## config.mk

```make
export PLATFORM = asap7
export DESIGN_NAME = adc_param_conditioner
export DESIGN_NICKNAME = d
export VERILOG_FILES = /design/src/rtl/adc_param_conditioner_pkg.sv /design/src/rtl/adc_param_conditioner_iir.sv /design/src/rtl/adc_param_conditioner.sv
export SDC_FILE = /design/constraint.sdc
export NUM_CORES = 1
export LEC_CHECK = 0
export BUFFER_PORTS_ARGS = -buffer_cell BUFx2_ASAP7_75t_R
export CORE_UTILIZATION = 54
export CORNER = TC
export CTS_CLUSTER_SIZE = 20
export DETAILED_ROUTE_END_ITERATION = 7
export GPL_TIMING_DRIVEN = 0
export PLACE_DENSITY_LB_ADDON = 0.2
export SLEW_MARGIN = 20
export SYNTH_ARGS = -nofsm -noshare
export SYNTH_HDL_FRONTEND = slang
export SYNTH_SLANG_ARGS = --single-unit
```

## constraint.sdc

```tcl
# times in ps, capacitances in fF
create_clock -name fpga_clock -period 1895 [get_ports fpga_clock]
set_input_delay 379 -clock fpga_clock [delete_from_list [all_inputs] [get_ports fpga_clock]]
set_output_delay 379 -clock fpga_clock [all_outputs]
set_load 0.5 [all_outputs]
```

## src/rtl/adc_param_conditioner_pkg.sv

```systemverilog
// Shared definitions for the ADC parameter conditioner.
// States, channel indices and the default scale width.
package adc_param_conditioner_pkg;

    localparam int DIV_BIT_DEFAULT = 9;
    localparam int NUM_CH          = 4;

    typedef enum logic [1:0] {
        ST_IDLE    = 2'd0,
        ST_CAPTURE = 2'd1,
        ST_FILTER  = 2'd2,
        ST_DONE    = 2'd3
    } state_t;

    localparam logic [1:0] CH_FREQ   = 2'd0;
    localparam logic [1:0] CH_HSCALE = 2'd1;
    localparam logic [1:0] CH_SINIT  = 2'd2;
    localparam logic [1:0] CH_FSCALE = 2'd3;

endpackage

```

## src/rtl/adc_param_conditioner_iir.sv

```systemverilog
// One step of the shared first-order IIR plus deadband decision.
// Purely combinational; the caller muxes in one channel per cycle.
module iir_step #(
    parameter int SMOOTH_SHIFT = 3,
    parameter int DEADBAND     = 4
) (
    input  logic [16+SMOOTH_SHIFT-1:0] i_acc,
    input  logic [15:0]                i_x,
    input  logic [15:0]                i_staged,
    input  logic                       i_first,
    output logic [16+SMOOTH_SHIFT-1:0] o_acc,
    output logic [15:0]                o_y,
    output logic                       o_update
);

    localparam int          ACC_W = 16 + SMOOTH_SHIFT;
    localparam logic [15:0] DB    = 16'(DEADBAND);

    logic [ACC_W-1:0] acc_filt;
    logic [15:0]      diff;

    // Filter update (or preload on first frame) and deadband test
    always_comb begin
        // The true result always fits in ACC_W bits, so modular math is exact
        acc_filt = i_acc + {{SMOOTH_SHIFT{1'b0}}, i_x}
                 - (i_acc >> SMOOTH_SHIFT);
        if (i_first) begin
            o_acc = {i_x, {SMOOTH_SHIFT{1'b0}}};
            o_y   = i_x;
        end else begin
            o_acc = acc_filt;
            o_y   = acc_filt[ACC_W-1:SMOOTH_SHIFT];
        end
        diff     = (o_y > i_staged) ? (o_y - i_staged)
                                    : (i_staged - o_y);
        o_update = i_first || (diff > DB);
    end

endmodule

```

## src/rtl/adc_param_conditioner.sv

```systemverilog
// Smooths the four ADC control words and releases them to the
// harmonic engine only on a sample-frame boundary.
module adc_param_conditioner
    import adc_param_conditioner_pkg::*;
#(
    parameter int          DIV_BIT      = DIV_BIT_DEFAULT,
    parameter int          SMOOTH_SHIFT = 3,
    parameter int          DEADBAND     = 4,
    parameter logic [15:0] FREQ_RESET   = 16'd1000
) (
    input  logic               fpga_clock,
    input  logic               reset,
    input  logic [15:0]        i_adc_data0,
    input  logic [15:0]        i_adc_data1,
    input  logic [15:0]        i_adc_data2,
    input  logic [15:0]        i_adc_data3,
    input  logic               i_adc_received,
    input  logic               i_frame_start,
    output logic [15:0]        o_frequency,
    output logic [DIV_BIT-1:0] o_harmonic_scale,
    output logic [DIV_BIT-1:0] o_scale_initial,
    output logic [15:0]        o_freq_scale,
    output logic               o_busy,
    output logic               o_overrun
);

    localparam int          ACC_W     = 16 + SMOOTH_SHIFT;
    localparam logic [15:0] SCALE_MAX = 16'((1 << DIV_BIT) - 1);

    state_t state_q, state_d;
    logic [1:0] ch_q, ch_d;
    logic rcv_q, rcv_d;
    logic first_q, first_d;
    logic pending_q, pending_d;
    logic queued_q, queued_d;
    logic overrun_q, overrun_d;

    logic [15:0]      cap_q    [NUM_CH];
    logic [15:0]      cap_d    [NUM_CH];
    logic [15:0]      work_q   [NUM_CH];
    logic [15:0]      work_d   [NUM_CH];
    logic [15:0]      staged_q [NUM_CH];
    logic [15:0]      staged_d [NUM_CH];
    logic [ACC_W-1:0] acc_q    [NUM_CH];
    logic [ACC_W-1:0] acc_d    [NUM_CH];

    logic [15:0]        freq_q, freq_d;
    logic [15:0]        fscale_q, fscale_d;
    logic [DIV_BIT-1:0] hscale_q, hscale_d;
    logic [DIV_BIT-1:0] sinit_q, sinit_d;

    logic             adc_edge;
    logic             busy;
    logic [15:0]      sat1;
    logic [15:0]      sat2;
    logic [ACC_W-1:0] step_acc;
    logic [15:0]      step_y;
    logic             step_update;

    assign adc_edge = i_adc_received & ~rcv_q;
    assign busy     = (state_q != ST_IDLE);

    assign sat1 = (i_adc_data1 > SCALE_MAX) ? SCALE_MAX : i_adc_data1;
    assign sat2 = (i_adc_data2 > SCALE_MAX) ? SCALE_MAX : i_adc_data2;

    iir_step #(
        .SMOOTH_SHIFT (SMOOTH_SHIFT),
        .DEADBAND     (DEADBAND)
    ) u_iir (
        .i_acc    (acc_q[ch_q]),
        .i_x      (cap_q[ch_q]),
        .i_staged (staged_q[ch_q]),
        .i_first  (first_q),
        .o_acc    (step_acc),
        .o_y      (step_y),
        .o_update (step_update)
    );

    // Next-state, datapath and output-transfer logic
    always_comb begin
        state_d   = state_q;
        ch_d      = ch_q;
        rcv_d     = i_adc_received;
        first_d   = first_q;
        pending_d = pending_q;
        queued_d  = queued_q;
        overrun_d = overrun_q;
        freq_d    = freq_q;
        fscale_d  = fscale_q;
        hscale_d  = hscale_q;
        sinit_d   = sinit_q;
        for (int i = 0; i < NUM_CH; i++) begin
            cap_d[i]    = cap_q[i];
            work_d[i]   = work_q[i];
            staged_d[i] = staged_q[i];
            acc_d[i]    = acc_q[i];
        end

        // Frame boundary: publish the staged set atomically
        if (i_frame_start && pending_q) begin
            freq_d    = staged_q[CH_FREQ];
            hscale_d  = staged_q[CH_HSCALE][DIV_BIT-1:0];
            sinit_d   = staged_q[CH_SINIT][DIV_BIT-1:0];
            fscale_d  = staged_q[CH_FSCALE];
            pending_d = 1'b0;
        end

        // One frame may wait behind the active one; more are lost
        if (busy && adc_edge) begin
            if (queued_q) begin
                overrun_d = 1'b1;
            end else begin
                queued_d = 1'b1;
            end
        end

        unique case (state_q)
            ST_IDLE: begin
                if (adc_edge || queued_q) begin
                    state_d  = ST_CAPTURE;
                    queued_d = queued_q & adc_edge;
                end
            end
            ST_CAPTURE: begin
                cap_d[CH_FREQ]   = i_adc_data0;
                cap_d[CH_HSCALE] = sat1;
                cap_d[CH_SINIT]  = sat2;
                cap_d[CH_FSCALE] = i_adc_data3;
                ch_d             = CH_FREQ;
                state_d          = ST_FILTER;
            end
            ST_FILTER: begin
                acc_d[ch_q]  = step_acc;
                work_d[ch_q] = step_update ? step_y : staged_q[ch_q];
                ch_d         = ch_q + 2'd1;
                if (ch_q == CH_FSCALE) begin
                    state_d = ST_DONE;
                end
            end
            ST_DONE: begin
                for (int i = 0; i < NUM_CH; i++) begin
                    staged_d[i] = work_q[i];
                end
                pending_d = 1'b1;
                first_d   = 1'b0;
                state_d   = ST_IDLE;
            end
            default: begin
                state_d = ST_IDLE;
            end
        endcase
    end

    // State and datapath registers with synchronous reset
    always_ff @(posedge fpga_clock) begin
        if (reset) begin
            state_q   <= ST_IDLE;
            ch_q      <= CH_FREQ;
            rcv_q     <= 1'b0;
            first_q   <= 1'b1;
            pending_q <= 1'b0;
            queued_q  <= 1'b0;
            overrun_q <= 1'b0;
            freq_q    <= FREQ_RESET;
            fscale_q  <= 16'd0;
            hscale_q  <= '0;
            sinit_q   <= {DIV_BIT{1'b1}};
            for (int i = 0; i < NUM_CH; i++) begin
                cap_q[i] <= 16'd0;
                acc_q[i] <= '0;
            end
            staged_q[CH_FREQ]   <= FREQ_RESET;
            staged_q[CH_HSCALE] <= 16'd0;
            staged_q[CH_SINIT]  <= SCALE_MAX;
            staged_q[CH_FSCALE] <= 16'd0;
            work_q[CH_FREQ]     <= FREQ_RESET;
            work_q[CH_HSCALE]   <= 16'd0;
            work_q[CH_SINIT]    <= SCALE_MAX;
            work_q[CH_FSCALE]   <= 16'd0;
        end else begin
            state_q   <= state_d;
            ch_q      <= ch_d;
            rcv_q     <= rcv_d;
            first_q   <= first_d;
            pending_q <= pending_d;
            queued_q  <= queued_d;
            overrun_q <= overrun_d;
            freq_q    <= freq_d;
            fscale_q  <= fscale_d;
            hscale_q  <= hscale_d;
            sinit_q   <= sinit_d;
            for (int i = 0; i < NUM_CH; i++) begin
                cap_q[i]    <= cap_d[i];
                acc_q[i]    <= acc_d[i];
                staged_q[i] <= staged_d[i];
                work_q[i]   <= work_d[i];
            end
        end
    end

    assign o_frequency      = freq_q;
    assign o_harmonic_scale = hscale_q;
    assign o_scale_initial  = sinit_q;
    assign o_freq_scale     = fscale_q;
    assign o_busy           = busy;
    assign o_overrun        = overrun_q;

endmodule

```

## asap7_excerpts/config.mk

```make
# Excerpt of asap7/config.mk
# The design's config.mk overrides what is set with ?=.
export DONT_USE_CELLS          = *x1p*_ASAP7* *xp*_ASAP7*
export DONT_USE_CELLS          += SDF* ICG*
export PLACE_DENSITY ?= 0.60
export MIN_ROUTING_LAYER       ?= M2
export MIN_CLK_ROUTING_LAYER   ?= M4
export MAX_ROUTING_LAYER       ?= M7
```

## asap7_excerpts/tech.lef

```lef
# Excerpt of asap7/lef/asap7_tech_1x_201209.lef
LAYER M1
  TYPE ROUTING ;
  DIRECTION VERTICAL ;
  PITCH 0.036 ;
  WIDTH 0.018 ;
END M1
LAYER M2
  TYPE ROUTING ;
  DIRECTION HORIZONTAL ;
  WIDTH 0.018 ;
  PITCH 0.045 0.036 ;
END M2
LAYER M3
  TYPE ROUTING ;
  DIRECTION VERTICAL ;
  PITCH 0.036 ;
  WIDTH 0.018 ;
END M3
LAYER M4
  TYPE ROUTING ;
  DIRECTION HORIZONTAL ;
  PITCH 0.048 ;
  WIDTH 0.024 ;
END M4
LAYER M5
  TYPE ROUTING ;
  DIRECTION VERTICAL ;
  PITCH 0.048 ;
  WIDTH 0.024 ;
END M5
LAYER M6
  TYPE ROUTING ;
  DIRECTION HORIZONTAL ;
  PITCH 0.064 ;
  WIDTH 0.032 ;
END M6
LAYER M7
  TYPE ROUTING ;
  DIRECTION VERTICAL ;
  PITCH 0.064 ;
  WIDTH 0.032 ;
  TYPE ROUTING ;
  DIRECTION VERTICAL ;
END M7
# Excerpt of asap7/lef/asap7sc7p5t_28_R_1x_220121a.lef
SITE asap7sc7p5t
  CLASS CORE ;
  SIZE 0.054 BY 0.270 ;
END asap7sc7p5t
```

## asap7_excerpts/setRC.tcl

```tcl
# Excerpt of asap7/setRC.tcl
# kohm/um and fF/um, for estimates until the routed wires are extracted.
set_layer_rc -layer M2 -resistance 4.62311E-02 -capacitance 1.84542E-01
set_layer_rc -layer M3 -resistance 3.63251E-02 -capacitance 1.53955E-01
set_layer_rc -layer M4 -resistance 2.03083E-02 -capacitance 1.89434E-01
set_layer_rc -layer M5 -resistance 1.93005E-02 -capacitance 1.71593E-01
set_layer_rc -layer M6 -resistance 1.18619E-02 -capacitance 1.76146E-01
set_layer_rc -layer M7 -resistance 1.25311E-02 -capacitance 1.47030E-01
set_wire_rc -signal -resistance 3.23151E-02 -capacitance 1.73323E-01
set_wire_rc -clock -resistance 5.13971E-02 -capacitance 1.44549E-01
```

## asap7_excerpts/cells.lib

```liberty
/* Excerpt of the cell library that the flow read, with its values unchanged. It holds, for a
   selection of cell families, the type with the most instances after synthesis of run 1. Some cells
   of the worst setup path after layout of run 1 are included. Delay tables are given for some arcs
   of that path, cut to the rows and columns near its slews and loads. Further tables are examples,
   with their first few index points only. Units and nominal conditions, the same in each file, are
   given once. Everything else is left out. */
/* asap7/lib/NLDM/asap7sc7p5t_AO_RVT_TT_nldm_211120.lib.gz */
library (asap7sc7p5t_AO_RVT_TT_nldm_211120) {
  delay_model : table_lookup;
  capacitive_load_unit (1,ff);
  leakage_power_unit : "1pW";
  time_unit : "1ps";
  voltage_unit : "1V";
  nom_temperature : 25;
  nom_voltage : 0.7;
  operating_conditions (PVT_0P7V_25C) {
    process : 1;
    temperature : 25;
    voltage : 0.7;
  }
  lu_table_template (delay_template_7x7_x1) {
    variable_1 : input_net_transition;
    variable_2 : total_output_net_capacitance;
  }
  cell (AO21x1_ASAP7_75t_R) {
    area : 0.08748;
    leakage_power () {
      value : 121.333;
    }
    pin (Y) {
      direction : output;
      function : "(A1 * A2) + (B)";
    }
    pin (A1) {
      direction : input;
      capacitance : 0.556025;
    }
    pin (A2) {
      direction : input;
      capacitance : 0.57002;
    }
    pin (B) {
      direction : input;
      capacitance : 0.570737;
    }
  }
  cell (AOI211x1_ASAP7_75t_R) {
    area : 0.17496;
    pin (Y) {
      direction : output;
      function : "(!A1 * !B * !C) + (!A2 * !B * !C)";
      timing () {
        related_pin : "A2";
        timing_sense : negative_unate;
        timing_type : combinational;
        cell_rise (delay_template_7x7_x1) {
          index_1 ("20, 40");
          index_2 ("1.44, 2.88, 5.76");
          values ( \
            "20.8567, 29.3555, 46.1201", \
            "24.1677, 33.2664, 50.1145" \
          );
        }
      }
    }
    pin (A1) {
      direction : input;
      capacitance : 0.821352;
    }
    pin (A2) {
      direction : input;
      capacitance : 0.905058;
    }
    pin (B) {
      direction : input;
      capacitance : 0.880672;
    }
    pin (C) {
      direction : input;
      capacitance : 0.96419;
    }
  }
}
/* asap7/lib/NLDM/asap7sc7p5t_INVBUF_RVT_TT_nldm_220122.lib.gz */
library (asap7sc7p5t_INVBUF_RVT_TT_nldm_211120) {
  lu_table_template (delay_template_7x7_x1) {
    variable_1 : input_net_transition;
    variable_2 : total_output_net_capacitance;
  }
  cell (BUFx3_ASAP7_75t_R) {
    area : 0.08748;
    pin (Y) {
      direction : output;
      function : "A";
      timing () {
        related_pin : "A";
        timing_sense : positive_unate;
        timing_type : combinational;
        cell_fall (delay_template_7x7_x1) {
          index_1 ("10, 20, 40, 80");
          index_2 ("5.76, 11.52, 23.04");
          values ( \
            "24.3236, 30.9962, 43.6936", \
            "27.9728, 34.4761, 47.1618", \
            "34.4179, 41.1153, 53.6814", \
            "43.3931, 50.3196, 63.009" \
          );
        }
      }
    }
    pin (A) {
      direction : input;
      capacitance : 0.62959;
    }
  }
  cell (INVx1_ASAP7_75t_R) {
    area : 0.04374;
    leakage_power () {
      value : 51.1588;
    }
    pin (Y) {
      direction : output;
      function : "!A";
      timing () {
        related_pin : "A";
        timing_sense : negative_unate;
        timing_type : combinational;
        cell_fall (delay_template_7x7_x1) {
          index_1 ("40, 80, 160");
          index_2 ("1.44, 2.88");
          values ( \
            "17.8226, 24.5832", \
            "23.7179, 33.1966", \
            "31.2389, 44.3655" \
          );
        }
      }
    }
    pin (A) {
      direction : input;
      capacitance : 0.619928;
    }
  }
}
/* asap7/lib/NLDM/asap7sc7p5t_OA_RVT_TT_nldm_211120.lib.gz */
library (asap7sc7p5t_OA_RVT_TT_nldm_211120) {
  lu_table_template (delay_template_7x7_x1) {
    variable_1 : input_net_transition;
    variable_2 : total_output_net_capacitance;
  }
  cell (OA211x2_ASAP7_75t_R) {
    area : 0.11664;
    leakage_power () {
      value : 158.446;
    }
    pin (Y) {
      direction : output;
      function : "(A1 * B * C) + (A2 * B * C)";
      timing () {
        related_pin : "A1";
        timing_sense : positive_unate;
        timing_type : combinational;
        cell_rise (delay_template_7x7_x1) {
          index_1 ("20, 40");
          index_2 ("1.44, 2.88, 5.76");
          values ( \
            "30.5091, 34.6449, 41.5378", \
            "36.2462, 40.3988, 47.3054" \
          );
        }
      }
    }
    pin (A1) {
      direction : input;
      capacitance : 0.488092;
    }
    pin (A2) {
      direction : input;
      capacitance : 0.516908;
    }
    pin (B) {
      direction : input;
      capacitance : 0.393812;
    }
    pin (C) {
      direction : input;
      capacitance : 0.404454;
    }
  }
}
/* asap7/lib/NLDM/asap7sc7p5t_SEQ_RVT_TT_nldm_220123.lib */
library (asap7sc7p5t_SEQ_RVT_TT_nldm_220123) {
  lu_table_template (delay_template_7x7) {
    variable_1 : input_net_transition;
    variable_2 : total_output_net_capacitance;
  }
  power_lut_template (passive_power_template_7x1) {
    variable_1 : input_transition_time;
  }
  cell (DFFHQNx1_ASAP7_75t_R) {
    area : 0.2916;
    leakage_power () {
      value : 229.737;
    }
    pin (QN) {
      direction : output;
      function : "IQN";
      timing () {
        related_pin : "CLK";
        timing_sense : non_unate;
        timing_type : rising_edge;
        cell_fall (delay_template_7x7) {
          index_1 ("5, 10, 20");
          index_2 ("0.72, 1.44, 2.88");
          values ( \
            "45.3965, 50.6291, 58.9449", \
            "47.1353, 52.3665, 60.6831", \
            "50.4067, 55.6394, 63.9543" \
          );
        }
      }
    }
    pin (CLK) {
      direction : input;
      capacitance : 0.474736;
      internal_power () {
        when : "(!D * !QN)";
        fall_power (passive_power_template_7x1) {
          index_1 ("5, 10");
          values ( \
            "0.573837, 0.570405" \
          );
        }
      }
    }
    pin (D) {
      direction : input;
      capacitance : 0.558822;
    }
    ff (IQN,IQNN) {
      clocked_on : "CLK";
      next_state : "!D";
    }
  }
}
/* asap7/lib/NLDM/asap7sc7p5t_SIMPLE_RVT_TT_nldm_211120.lib.gz */
library (asap7sc7p5t_SIMPLE_RVT_TT_nldm_211120) {
  lu_table_template (delay_template_7x7_x1) {
    variable_1 : input_net_transition;
    variable_2 : total_output_net_capacitance;
  }
  cell (AND2x2_ASAP7_75t_R) {
    area : 0.08748;
    pin (Y) {
      direction : output;
      function : "(A * B)";
      timing () {
        related_pin : "A";
        timing_sense : positive_unate;
        timing_type : combinational;
        cell_rise (delay_template_7x7_x1) {
          index_1 ("80, 160, 320");
          index_2 ("1.44, 2.88");
          values ( \
            "32.5151, 36.3332", \
            "39.8193, 43.8073", \
            "48.5292, 52.9211" \
          );
        }
      }
    }
    pin (A) {
      direction : input;
      capacitance : 0.483326;
    }
    pin (B) {
      direction : input;
      capacitance : 0.526322;
    }
  }
  cell (NAND2x1_ASAP7_75t_R) {
    area : 0.08748;
    leakage_power () {
      value : 91.2355;
    }
    pin (Y) {
      direction : output;
      function : "(!A) + (!B)";
    }
    pin (A) {
      direction : input;
      capacitance : 0.990183;
    }
    pin (B) {
      direction : input;
      capacitance : 0.990331;
    }
  }
  cell (OR3x1_ASAP7_75t_R) {
    area : 0.08748;
    pin (Y) {
      direction : output;
      function : "(A) + (B) + (C)";
      timing () {
        related_pin : "B";
        timing_sense : positive_unate;
        timing_type : combinational;
        cell_fall (delay_template_7x7_x1) {
          index_1 ("10, 20, 40, 80");
          index_2 ("0.72, 1.44");
          values ( \
            "28.5706, 32.1562", \
            "30.9661, 34.5532", \
            "35.4464, 39.0772", \
            "42.1911, 46.0072" \
          );
        }
      }
    }
    pin (A) {
      direction : input;
      capacitance : 0.591509;
    }
    pin (B) {
      direction : input;
      capacitance : 0.553062;
    }
    pin (C) {
      direction : input;
      capacitance : 0.553348;
    }
  }
}
```

# Yosys cells after proc, flatten, opt, wreduce, memory -nomap -nowiden
# Memories as Yosys holds them, arrays and structs flattened. A register that Yosys moved wholly into a read port is not among the register bits.
# Index checks and enable logic that the tools add are counted.
dict set report totals {
  register_bits 9
  ramBits 268
  inputBits 68
  out_inout_bits 52
  wordCells 113
  mem_count 4
}
dict set report op_classes {
  n_addsub 5
  magnitude_cmp 6
  eq_ne 8
  mux 50
  bitwise_logic 20
  n_reduce_logical 13
}
# name depth word_bits read_ports rd_clocked_by_memory_dff write_ports line
set mem_list {}
lappend mem_list {acc_q 4 19 5 1 4 adc_param_conditioner.sv:44} ;# logic [ACC_W-1:0] acc_q [NUM_CH];
lappend mem_list {cap_q 4 16 1 1 4 adc_param_conditioner.sv:38} ;# logic [15:0] cap_q [NUM_CH];
lappend mem_list {staged_q 4 16 5 5 4 adc_param_conditioner.sv:42} ;# logic [15:0] staged_q [NUM_CH];
lappend mem_list {work_q 4 16 4 0 4 adc_param_conditioner.sv:40} ;# logic [15:0] work_q [NUM_CH];
# op n
set ops {}
lappend ops {{2-to-1 mux 16 bit} 18}
lappend ops {{2-to-1 mux 64 bit} 3}
lappend ops {{2-to-1 mux 19 bit} 6}
lappend ops {{bitwise mux 76 bit} 1}
lappend ops {{2-to-1 mux 76 bit} 1}
lappend ops {{bitwise mux 64 bit} 1}
lappend ops {{demux 19 bit (select 2 bit)} 1}
lappend ops {{demux 16 bit (select 2 bit)} 1}
lappend ops {{> comparator 16 x 9 -> 1 bit (second input constant)} 2}
lappend ops {{subtractor 16 bit} 2}
lappend ops {{adder 19 x 16 -> 19 bit} 1}
lappend ops {{subtractor 19 x 16 -> 19 bit} 1}
lappend ops {{> comparator 16 bit} 1}
lappend ops {{> comparator 16 x 3 -> 1 bit (second input constant)} 1}
lappend ops {{2-to-1 mux 2 bit} 8}
lappend ops {{bitwise OR 1 bit} 16}
lappend ops {{2-to-1 mux 1 bit} 8}
lappend ops {{case mux 2 bit (4 select lines)} 1}
lappend ops {{AND reduction 2 bit} 4}
lappend ops {{== test 2 bit (second input constant)} 3}
lappend ops {{nonzero test 2 bit} 3}
lappend ops {{!= test 2 bit (second input constant)} 2}
lappend ops {{case mux 2 bit (2 select lines)} 1}
lappend ops {{greater-or-equal comparator 3 bit (second input constant)} 1}
lappend ops {{10 further kinds} 15}

# Depth between registers and ports, before layout
# Gate-level depths: netlist of run 1.
dict set report logic_depth {
  word_depth 11
  mapped_depth 34
  mapped_depth_nobuf 23
}

# Cells and area by module
# From an unflattened synthesis of run 1, not the netlist that was laid out.
dict set report unflattened {
  cells_unflattened 2246
  area_unflattened_um2 279.513
}
# module instances cells_per_inst area_per_inst_um2 seq_area_each_um2
set by_module_without_submodules {}
lappend by_module_without_submodules {adc_param_conditioner 1 1665 215.740 95.936}
lappend by_module_without_submodules {iir_step 1 581 63.773 0.000}

# Worst setup path after synthesis of run 1
# Ideal clock, no wire load.
dict set report synth_timing {
  path_type {register to register}
  start {register with a tool-made name}
  end {memory work_q[2][1]}
  setup_ps 20.1
  arrival_time_ps 1169.4
  required_ps 1874.9
  path_slack_ps 705.5
  path_stages_with_launch 34
  path_cell_list {DFFHQNx1 -> BUFx6f -> BUFx3 -> BUFx3 -> BUFx2 -> BUFx2 -> BUFx2 -> BUFx2 -> BUFx2 -> AND2x2 -> AO21x1 -> OA21x2 -> FAx1 -> INVx1 -> FAx1 -> MAJx2 -> OA211x2 -> AO211x2 -> AO221x2 -> AO21x2 -> AO21x1 -> AO221x1 -> BUFx3 -> AND2x4 -> OR5x1 -> OR3x1 -> OR4x1 -> AO221x1 -> OR5x1 -> AOI211x1 -> AND2x2 -> BUFx3 -> BUFx3 -> OA211x2}
}
# element line
set synth_lines {}
lappend synth_lines {{end, declared} adc_param_conditioner.sv:40}

# The excerpt's cells in the synthesized netlist of run 1
# cell n area_um2
set synth_cell_usage {}
lappend synth_cell_usage {DFFHQNx1 329 95.936}
lappend synth_cell_usage {NAND2x1 268 23.445}
lappend synth_cell_usage {INVx1 263 11.504}
lappend synth_cell_usage {OA211x2 250 29.160}
lappend synth_cell_usage {AO21x1 194 16.971}
lappend synth_cell_usage {AND2x2 71 6.211}
lappend synth_cell_usage {OR3x1 50 4.374}
lappend synth_cell_usage {AOI211x1 34 5.949}
lappend synth_cell_usage {BUFx3 17 1.487}
lappend synth_cell_usage {{other types (38)} 853 94.624}
lappend synth_cell_usage {total 2329 289.661}

# Slew, load and delay along the final worst setup path of run 1
# With extracted wires. A load is pins plus wire; the timer also models wire resistance, so a delay can differ from the table's value at that load.
dict set report layout_launch {
  path_type {register to register}
  launch_clk_at_ps 91.7
}
# cell arc edge_in_out input_wire_delay_ps in_slew_ps load_cap_fF arc_delay_ps
set layout_path_arcs {}
lappend layout_path_arcs {DFFHQNx1 CLK->QN rise->fall 0.0 15.6 1.30 53.1}
lappend layout_path_arcs {BUFx6f A->Y fall->fall 0.1 23.7 8.55 25.8}
lappend layout_path_arcs {BUFx3 A->Y fall->fall 0.5 16.0 10.77 31.2}
lappend layout_path_arcs {BUFx3 A->Y fall->fall 0.4 31.1 12.50 36.9}
lappend layout_path_arcs {BUFx2 A->Y fall->fall 5.4 39.2 11.09 46.3}
lappend layout_path_arcs {BUFx2 A->Y fall->fall 0.5 45.1 12.80 49.6}
lappend layout_path_arcs {BUFx2 A->Y fall->fall 5.6 54.2 9.77 47.5}
lappend layout_path_arcs {BUFx2 A->Y fall->fall 1.3 41.4 11.68 47.9}
lappend layout_path_arcs {BUFx2 A->Y fall->fall 2.3 47.4 10.31 46.3}
lappend layout_path_arcs {AO21x1 A2->Y fall->fall 2.7 44.2 1.03 30.3}
lappend layout_path_arcs {AOI21x1 A2->Y fall->rise 0.1 12.7 3.92 24.5}
lappend layout_path_arcs {INVx1 A->Y rise->fall 0.8 43.5 1.87 20.4}
lappend layout_path_arcs {{(+11 left out)} -- -- -- -- -- --}
lappend layout_path_arcs {BUFx3 A->Y fall->fall 0.0 11.7 8.23 27.2}
lappend layout_path_arcs {AND2x4 B->Y fall->fall 0.7 24.5 2.26 24.3}
lappend layout_path_arcs {OR5x1 E->Y fall->fall 0.1 10.6 2.08 54.3}
lappend layout_path_arcs {OR3x1 B->Y fall->fall 0.2 26.7 0.85 33.1}
lappend layout_path_arcs {OR4x1 B->Y fall->fall 0.1 13.0 4.41 52.1}
lappend layout_path_arcs {AO221x1 A2->Y fall->fall 0.5 41.2 0.75 37.1}
lappend layout_path_arcs {OR5x1 E->Y fall->fall 0.1 12.4 2.83 58.2}
lappend layout_path_arcs {AOI211x1 A2->Y fall->rise 0.7 32.0 5.36 45.8}
lappend layout_path_arcs {AND2x2 A->Y rise->rise 0.8 81.8 1.78 33.5}
lappend layout_path_arcs {BUFx3 A->Y rise->rise 0.3 14.9 7.78 27.2}
lappend layout_path_arcs {BUFx3 A->Y rise->rise 1.8 29.0 8.43 32.0}
lappend layout_path_arcs {OA211x2 A1->Y rise->rise 2.9 31.9 0.61 31.5}
dict set report layout_capture {
  arrival_time_ps 1463.8
  required_ps 1969.4
  path_slack_ps 505.6
}

==> run_results.csv, run 1 <==
group,metric,value,unit
status,outcome,"finished, final reports clean",
synthesis,ys_warn_count,1,
synthesis,synth_compound_area_frac,0.304,
floorplanning,die-area,633,um^2
synthesis,synth.net_count,2413,
clock_tree,cts_setup_buffers,0,
clock_tree,numCtsBuffers,20,
synthesis,synth_xor_area_frac,0.0255,
synthesis,synthAdderAreaFrac,0.0226,
floorplanning,core-area,530,um^2
place,pre_cts_slack,539,ps
sta,hold_viol,0,
clock_tree,clkTransAtPathRegs,16,ps
floorplanning,rows,85,
sta,tightest_slew,143,ps
global_routing,overflow,0,
floorplanning,die_x,25.2,um
global_routing,grt_pass1_vias,19900,
pwr,irDropWorstVdd,1.73,mV
pwr,seqPwrFrac,0.243,
global_routing,grt_max_degree,21,
synthesis,syn_inst,2329,
final_layout,final_cell_mix,"DFFHQNx1, BUFx2, NAND2x1",
synthesis,ys.flop_type,"DFFHQNx1",
synthesis,ys_ff_latch,329,
worst_setup_path,crit_arrival,1464,ps
detailed_routing,wl_per_cell,3.14,um
clock_tree,htreeDepth,1,
synthesis,synth.cell_area,290,um^2
detailed_routing,dr_wl_m3,3910,um
pwr,swShare,0.441,
synthesis,ys_types,47,
final_layout,antenna_cells,0,
sta,fin_crit_sh,0.733,
final_layout,nFillCells,2804,
sta,fmax,720,MHz
detailed_routing,dr_wl_m4,1300,um
sta,fin_ws,506,ps
final_layout,mostFrequentLayoutCell,"DFFHQNx1",
detailed_routing,detail_route.wirelength.m2,2780,um
floorplanning,start_util,0.546,
detailed_routing,via_per_inst,8.72,
pwr,p_sw,491,uW
worst_setup_path,worstSetupStartpointType,"flip-flop",
synthesis,yosys.area_share.simple,0.228,
sta,setup_viol,0,
final_layout,drive_gt1_frac,0.349,
synthesis,syn_avg_cell_area,0.124,um^2
synthesis,synth_comb_area_leader,"compound AO/OA/AOI/OAI gates",
worst_setup_path,crit_path_end_kind,"flip-flop",
detailed_routing,drc,0,
sta,rsz0062_at_grt,"false",
clock_tree,postCtsHoldBufs,0,
worst_setup_path,crit_type,"flip-flop to flip-flop",
sta,drv_slew,0,
worst_setup_path,critPathSlowestCell,"FAx1",
worst_setup_path,slowest_delay,96,ps
job,max-cap-violations,0,
floorplanning,ioPinCount,120,
clock_tree,cts_tree,"done",
worst_setup_path,path_buf_inv,13,
clock_tree,insertion_delay,93,ps
sta,final.setup.tns,0,ps
clock_tree,cts_resized,0,
worst_hold_path,min_path_type,"flip-flop to flip-flop",
worst_setup_path,cp_top_family,"buffers and inverters",
final_layout,finalNetCount,2553,
detailed_routing,dr.pass1.iters,4,
floorplanning,die_y,25.2,um
pwr,p_clk_frac,0.128,
pwr,p_per_area,3590,nW/um^2
pwr,p_int,622,uW
sta,relSlewSlack,0.555,
place,place_congestion,0.679,
pwr,power.leakage,0.307,uW
sta,fin_crit,1389,ps
clock_tree,cts_buffer_depth,3,
sta,skew,9.48,ps
clock_tree,cts.sinks,329,
final_layout,syn2layout_area_growth,6.93,%
place,io_buffers,118,
detailed_routing,drt_wl_total,8300,um
synthesis,seq_area_frac_synth,0.331,
global_routing,grt.total_usage,0.152,
detailed_routing,ant_nets,0,
global_routing,grt_pass1_wl,11900,um
worst_setup_path,crit_fanout,10,
pwr,combPwrFrac,0.630,
detailed_routing,drt_iter0_markers,589,
worst_setup_path,required,1969,ps
place,dp_hpwl,6640,um
sta,whs,57.6,ps
detailed_routing,vias,23000,
synthesis,synthArstFlopShare,0,
clock_tree,cts_root_buffer,"BUFx8",
sequential cells by signal, summed over array words and instances (netlist names), 2 cells and up, named ones only:
register          cells
o_freq_scale         16
work_q               64
cap_q                64
o_scale_initial       9
acc_q                76
o_harmonic_scale      9
o_frequency          16
staged_q             64
ch_q                  2
state_q               2
metal layers:
metal,vias up,track usage,part of all wire
M1,8361,-,-
M2,12400,0.346,0.33
M3,2048,0.304,0.47
M4,256,0.0590,0.16
M5,9,0.0320,0.035
M6,2,0.0000984,0.0012
M7,-,0.00176,0.0013
power by group through the flow:
stage	combinational, uW	sequential (uW)	clock, uW
2_1_floorplan	596	275	0
3_3_place_gp	681	277	0
3_5_place_dp	689	277	0
4_1_cts	690	271	142
5_1_grt	724	271	147
6_report	701	270	142
per-stage QoR:
stage	instance area, um^2	std cells	power (uW)	utilization
6_report	310	2640	1110	0.584
5_1_grt	310	2640	1140	0.584
4_1_cts	310	2640	1100	0.584
3_5_place_dp	303	2617	966	0.572
3_3_place_gp	303	2617	958	0.572
2_1_floorplan	290	2329	870	-
cells by family after synthesis:
logic type	count (synthesis)
AO/OA/AOI/OAI	746
XOR/XNOR	46
adder cells (fa/ha/maj)	41
buffers and inverters	448
flip-flops	329
AND/OR/NAND/NOR	719
synth_stat cells (52+ instances only):
cell type	n	area [um^2]
AND2x2	71	6.21
AO21x1	194	17.0
AOI21x1	55	6.42
BUFx2	157	11.4
DFFHQNx1	329	95.9
INVx1	263	11.5
NAND2x1	268	23.4
NOR2x1	90	7.87
OA211x2	250	29.2
OA21x2	57	5.82
OR2x2	52	4.55
OR4x1	67	6.84
layout make-up:
| class | instances | area, um^2 | area share |
|---|---|---|---|
| Clock inverter | 1 | 0.146 | 0.000471 |
| Buffer | 183 | 14.2 | 0.0458 |
| Clock buffer | 22 | 6.37 | 0.0206 |
| Sequential cell | 329 | 95.9 | 0.310 |
| Inverter | 265 | 11.6 | 0.0376 |
| Tap cell | 170 | 4.96 | 0.0160 |
| Timing Repair Buffer | 118 | 8.60 | 0.0278 |
| Multi-Input combinational cell | 1552 | 168 | 0.542 |
final timing paths:
kind	depth (start not counted)	slack (ps)	startpoint	to
max	33	506	flip-flop	work_q[2][12]$_SDFFE_PP0P_
max reg2reg	33	506	flip-flop	work_q[2][12]$_SDFFE_PP0P_
min	1	58	cap_q[1][9]$_SDFFCE_PN0P_	cap_q[1][9]$_SDFFCE_PN0P_
min reg2reg	1	58	cap_q[1][9]$_SDFFCE_PN0P_	cap_q[1][9]$_SDFFCE_PN0P_
worst register-to-register path: cells and delay by family, from the launching register on:
kind                       cells  stage delay [ps]
DFF                            1               53
and+or+nand+nor                6              257
AOI/OAI and AO/OA             11              375
adders and majority gates      3              188
buffers and inverters         13              499
(Power assumes the default switching activity.)
==> run 2, diff against run 1 <==
==> constraint.sdc (replaced) <==
# times in ps, capacitances in fF
create_clock -name fpga_clock -period 1163 [get_ports fpga_clock]
set_input_delay 232.6 -clock fpga_clock [delete_from_list [all_inputs] [get_ports fpga_clock]]
set_output_delay 232.6 -clock fpga_clock [all_outputs]
set_load 0.5 [all_outputs]
==> run 2 against run 1 <==
Hold slack got worse by 0.45 ps; critical path depth decreased by 5; fmax increased by 22%; global-route usage decreased by 0.13 points; utilization increased by 0.20 points; sequential cell count unchanged; clock power increased by 63%; register-to-register slack got worse by 490 ps; design area increased by 0.33%; die area unchanged; non-clock buffer count increased by 9; critical endpoint is now work_q[2][8]$_SDFFE_PP1P_; highest routed layer unchanged.
==> run_results.csv, run 2 (synthesized netlist as in run 1, its figures left out) <==
group,metric,value,unit
status,outcome,"finished, final reports clean",
detailed_routing,ant_nets,0,
final_layout,regMostFlops,"acc_q",
sta,fin_ws,19.5,ps
sta,final.setup.tns,0,ps
sta,rsz0062_at_grt,"false",
clock_tree,insertion_delay,93,ps
global_routing,overflow,0,
clock_tree,cts_buffer_depth,3,
place,dp_hpwl,6620,um
place,io_buffers,118,
clock_tree,cts_root_buffer,"BUFx8",
worst_setup_path,slowest_delay,57,ps
sta,fin_crit,1143,ps
clock_tree,postCtsHoldBufs,0,
pwr,power.leakage,0.309,uW
place,pre_cts_slack,-146,ps
final_layout,syn2layout_area_growth,7.29,%
worst_setup_path,worstSetupStartpointType,"flip-flop",
worst_setup_path,crit_fanout,44,
floorplanning,rows,85,
clock_tree,htreeDepth,1,
final_layout,antenna_cells,0,
detailed_routing,dr_wl_m3,3850,um
final_layout,regArea,95.9,um^2
detailed_routing,drc,0,
floorplanning,die_y,25.2,um
pwr,irDropWorstVdd,2.68,mV
global_routing,grt_pass1_wl,11900,um
worst_setup_path,crit_arrival,1225,ps
detailed_routing,via_per_inst,8.69,
clock_tree,cts.sinks,329,
sta,relSlewSlack,0.580,
global_routing,grt.total_usage,0.151,
detailed_routing,top_layer,"M7",
detailed_routing,dr.pass1.iters,6,
sta,hold_viol,0,
floorplanning,die_x,25.2,um
detailed_routing,drt_wl_total,8180,um
worst_setup_path,critPathSlowestCell,"OR5x1",
worst_hold_path,min_path_type,"flip-flop to flip-flop",
floorplanning,start_util,0.546,
job,max-cap-violations,0,
final_layout,nFillCells,2779,
detailed_routing,detail_route.wirelength.m2,2820,um
floorplanning,die-area,633,um^2
final_layout,finalNetCount,2562,
place,place_congestion,0.668,
detailed_routing,drt_iter0_markers,643,
final_layout,final_cell_mix,"DFFHQNx1, NAND2x1, INVx1",
pwr,p_per_area,5890,nW/um^2
detailed_routing,vias,23000,
global_routing,grt_pass1_vias,20000,
worst_setup_path,crit_type,"flip-flop to flip-flop",
worst_setup_path,cp_common_cell,"BUFx3",
final_layout,mostFrequentLayoutCell,"DFFHQNx1",
final_layout,drive_gt1_frac,0.351,
sta,fmax,875,MHz
final_layout,largest_reg_flops,76,
sta,fin_crit_sh,0.983,
global_routing,grt_max_degree,36,
clock_tree,clkTransAtPathRegs,16,ps
sta,tightest_slew,134,ps
worst_setup_path,required,1244,ps
final_layout,multi_input_area,168,um^2
sta,drv_slew,0,
worst_setup_path,crit_path_end_kind,"flip-flop",
detailed_routing,wl_per_cell,3.09,um
clock_tree,numCtsBuffers,20,
sta,setup_viol,0,
sta,skew,9.38,ps
clock_tree,cts_tree,"done",
detailed_routing,dr_wl_m4,1170,um
floorplanning,ioPinCount,120,
floorplanning,core-area,530,um^2
-- run 2: repair_timing --
action / 4_1_cts / 5_1_grt
gates resized for setup: 6 / 1
setup buffers: 9 / 9
pin swaps: 6 / 4
setup endpoints to repair: 64 / 64
-- run 2: metal layers --
metal,vias to the layer above,global-route usage
M7,-,0.00527
M6,10,0.00167
M5,26,0.0325
M4,195,0.0512
M3,1949,0.301
M2,12500,0.346
M1,8381,-
-- run 2: critical path, delay by kind of cell, from the launching register on --
| family | cells | cell delay [ps] |
|---|---|---|
| AO/OA/AOI/OAI | 11 | 365 |
| buffers and inverters | 7 | 246 |
| adder cells (fa/ha/maj) | 3 | 140 |
| AND/OR/NAND/NOR | 7 | 292 |
| flip-flops | 1 | 53 |
-- run 2: path summary, 6_finish.rpt --
path | start | to | slack (ps) | cells past startpoint
min | o_overrun$_SDFFE_PP0P_ | o_overrun$_SDFFE_PP0P_ | 57 | 1
max | flip-flop | work_q[2][8]$_SDFFE_PP1P_ | 20 | 28
max reg2reg | flip-flop | work_q[2][8]$_SDFFE_PP1P_ | 20 | 28
min reg2reg | o_overrun$_SDFFE_PP0P_ | o_overrun$_SDFFE_PP0P_ | 57 | 1
-- run 2: cell type report --
cell class / instances / share of cell area
multi-input combinational: 1552 / 0.540
sequential: 329 / 0.309
buffer: 174 / 0.0439
inverter: 265 / 0.0374
timing repair buffer: 136 / 0.0327
clock buffer: 22 / 0.0205
tap: 170 / 0.0160
clock inverter: 1 / 0.000469
-- run 2: through the flow --
step | instances | utilization | area (um^2) | power [uW] | hold slack (ps)
2_1_floorplan | 2329 | - | 290 | 1420 | 51.9
3_3_place_gp | 2617 | 0.572 | 303 | 1560 | 57.0
3_5_place_dp | 2617 | 0.572 | 303 | 1570 | 57.2
4_1_cts | 2644 | 0.585 | 310 | 1810 | 57.8
5_1_grt | 2649 | 0.586 | 311 | 1880 | 58.7
6_report | 2649 | 0.586 | 311 | 1830 | 57.1
-- run 2: power by group --
part | internal (uW) | switching (uW) | total [uW]
Clock | 116 | 115 | 232
Sequential | 413 | 27.1 | 440
Combinational | 500 | 657 | 1160
==> run 3, diff against run 2 <==
==> constraint.sdc (replaced) <==
# times in ps, capacitances in fF
create_clock -name fpga_clock -period 1040 [get_ports fpga_clock]
set_input_delay 208 -clock fpga_clock [delete_from_list [all_inputs] [get_ports fpga_clock]]
set_output_delay 208 -clock fpga_clock [all_outputs]
set_load 0.5 [all_outputs]
==> run 3 against run 2 <==
Design area is 3.1% higher; first-iteration DRC count is 3.9% lower; register-to-register slack better by 2 ps; utilization is 1.8 points higher; hold slack worse by 1.1 ps; clock power is 12% higher; clock-buffer cell count stayed put; sequential cell count stayed put; combinational power is 18% higher; via count is 1.1% higher.
==> run_results.csv, run 3 (synthesized netlist as in run 1, its figures left out) <==
group,metric,value,unit
clock_tree,cts_root_buffer,"BUFx8",
sta,fin_crit_sh,0.980,
final_layout,drive_gt1_frac,0.375,
floorplanning,start_util,0.546,
clock_tree,insertion_delay,94,ps
sta,final.setup.tns,0,ps
detailed_routing,drt_wl_total,8410,um
worst_setup_path,critPathSlowestCell,"FAx1",
clock_tree,cts.sinks,329,
floorplanning,die_y,25.2,um
pwr,p_per_area,6630,nW/um^2
final_layout,final_cell_mix,"DFFHQNx1, INVx1, BUFx2",
sta,tightest_slew,119,ps
sta,fmax,982,MHz
worst_setup_path,crit_type,"flip-flop to flip-flop",
final_layout,finalNetCount,2612,
clock_tree,cts_tree,"done",
pwr,power.leakage,0.333,uW
sta,hold_viol,0,
detailed_routing,drc,0,
global_routing,grt_pass1_wl,12100,um
detailed_routing,wl_per_cell,3.11,um
worst_hold_path,min_path_type,"flip-flop to flip-flop",
detailed_routing,via_per_inst,8.62,
clock_tree,htreeDepth,1,
status,outcome,"finished, final reports clean",
clock_tree,numCtsBuffers,20,
sta,fin_ws,21.3,ps
floorplanning,die_x,25.2,um
detailed_routing,detail_route.wirelength.m2,2800,um
detailed_routing,dr.pass1.iters,6,
final_layout,mostFrequentLayoutCell,"DFFHQNx1",
final_layout,largest_reg_flops,76,
clock_tree,clkTransAtPathRegs,15,ps
worst_setup_path,slowest_delay,58,ps
final_layout,syn2layout_area_growth,10.7,%
sta,relSlewSlack,0.628,
detailed_routing,top_layer,"M7",
global_routing,grt.total_usage,0.153,
place,pre_cts_slack,-177,ps
place,io_buffers,118,
worst_setup_path,worstSetupStartpointType,"flip-flop",
floorplanning,rows,85,
floorplanning,ioPinCount,120,
worst_setup_path,crit_arrival,1099,ps
global_routing,grt_max_degree,38,
place,place_congestion,0.680,
final_layout,nFillCells,2715,
worst_setup_path,required,1121,ps
detailed_routing,ant_nets,0,
detailed_routing,drt_iter0_markers,618,
place,dp_hpwl,6680,um
detailed_routing,dr_wl_m4,1280,um
job,max-cap-violations,0,
global_routing,overflow,0,
final_layout,regMostFlops,"acc_q",
detailed_routing,dr_wl_m3,4010,um
pwr,irDropWorstVdd,3.68,mV
worst_setup_path,crit_path_end_kind,"flip-flop",
detailed_routing,vias,23300,
floorplanning,core-area,530,um^2
final_layout,antenna_cells,0,
clock_tree,cts_buffer_depth,3,
sta,setup_viol,0,
sta,skew,10.8,ps
sta,drv_slew,0,
worst_setup_path,crit_fanout,11,
sta,fin_crit,1019,ps
floorplanning,die-area,633,um^2
global_routing,grt_pass1_vias,20200,
-- run 3: worst max-delay path: cells and delay by family (launching register included) --
family / cells / cell delay (ps)
AOI/OAI and AO/OA: 11 / 366
and+or+nand+nor: 6 / 242
buffers and inverters: 9 / 186
adders and majority gates: 3 / 143
DFF: 1 / 54
-- run 3: layout make-up --
type	count	area (um^2)	area share
buffer	176	17.1	0.0534
timing repair buffer	184	14.8	0.0463
inverter	265	11.8	0.0367
clock inverter	1	0.146	0.000455
clock buffer	22	6.37	0.0199
multi-input combinational	1552	169	0.528
sequential	329	95.9	0.299
tap	170	4.96	0.0155
-- run 3: metrics by stage --
stage / cell area, um^2 / power, uW / util / instances / hold slack (ps)
after floorplan: 293 / 1600 / - / 2329 / 51.9
after global placement: 307 / 1760 / 0.578 / 2617 / 56.9
after detailed placement: 307 / 1780 / 0.578 / 2617 / 57.3
after CTS: 316 / 2070 / 0.596 / 2669 / 57.4
after global routing: 321 / 2180 / 0.604 / 2699 / 57.8
final: 321 / 2120 / 0.604 / 2699 / 56.0
-- run 3: timing repair --
action | CTS | global route
setup buffers | 33 | 29
setup endpoints to repair | 64 | 64
endpoints found under the hold margin | 0 | 0
hold buffers | 0 | 0
resized for setup | 29 | 33
gates cloned | 1 | 3
pin swaps | 21 | 28
-- run 3: power by group --
group / total [uW] / switching [uW] / internal (uW)
clock network: 259 / 129 / 130
logic: 1370 / 758 / 614
registers: 492 / 30.4 / 462
-- run 3: final timing paths --
path	slack, ps	cells past startpoint	from	endpoint
max	21	29	flip-flop	work_q[2][7]$_SDFFE_PP1P_
max reg2reg	21	29	flip-flop	work_q[2][7]$_SDFFE_PP1P_
min reg2reg	56	1	o_overrun$_SDFFE_PP0P_	o_overrun$_SDFFE_PP0P_
min	56	1	o_overrun$_SDFFE_PP0P_	o_overrun$_SDFFE_PP0P_
-- run 3: per-layer routing --
layer | up-vias | global-route usage
M7 | - | 0.00193
M6 | 2 | 0.00315
M3 | 1964 | 0.313
M5 | 20 | 0.0267
M1 | 8480 | -
M4 | 202 | 0.0599
M2 | 12600 | 0.341
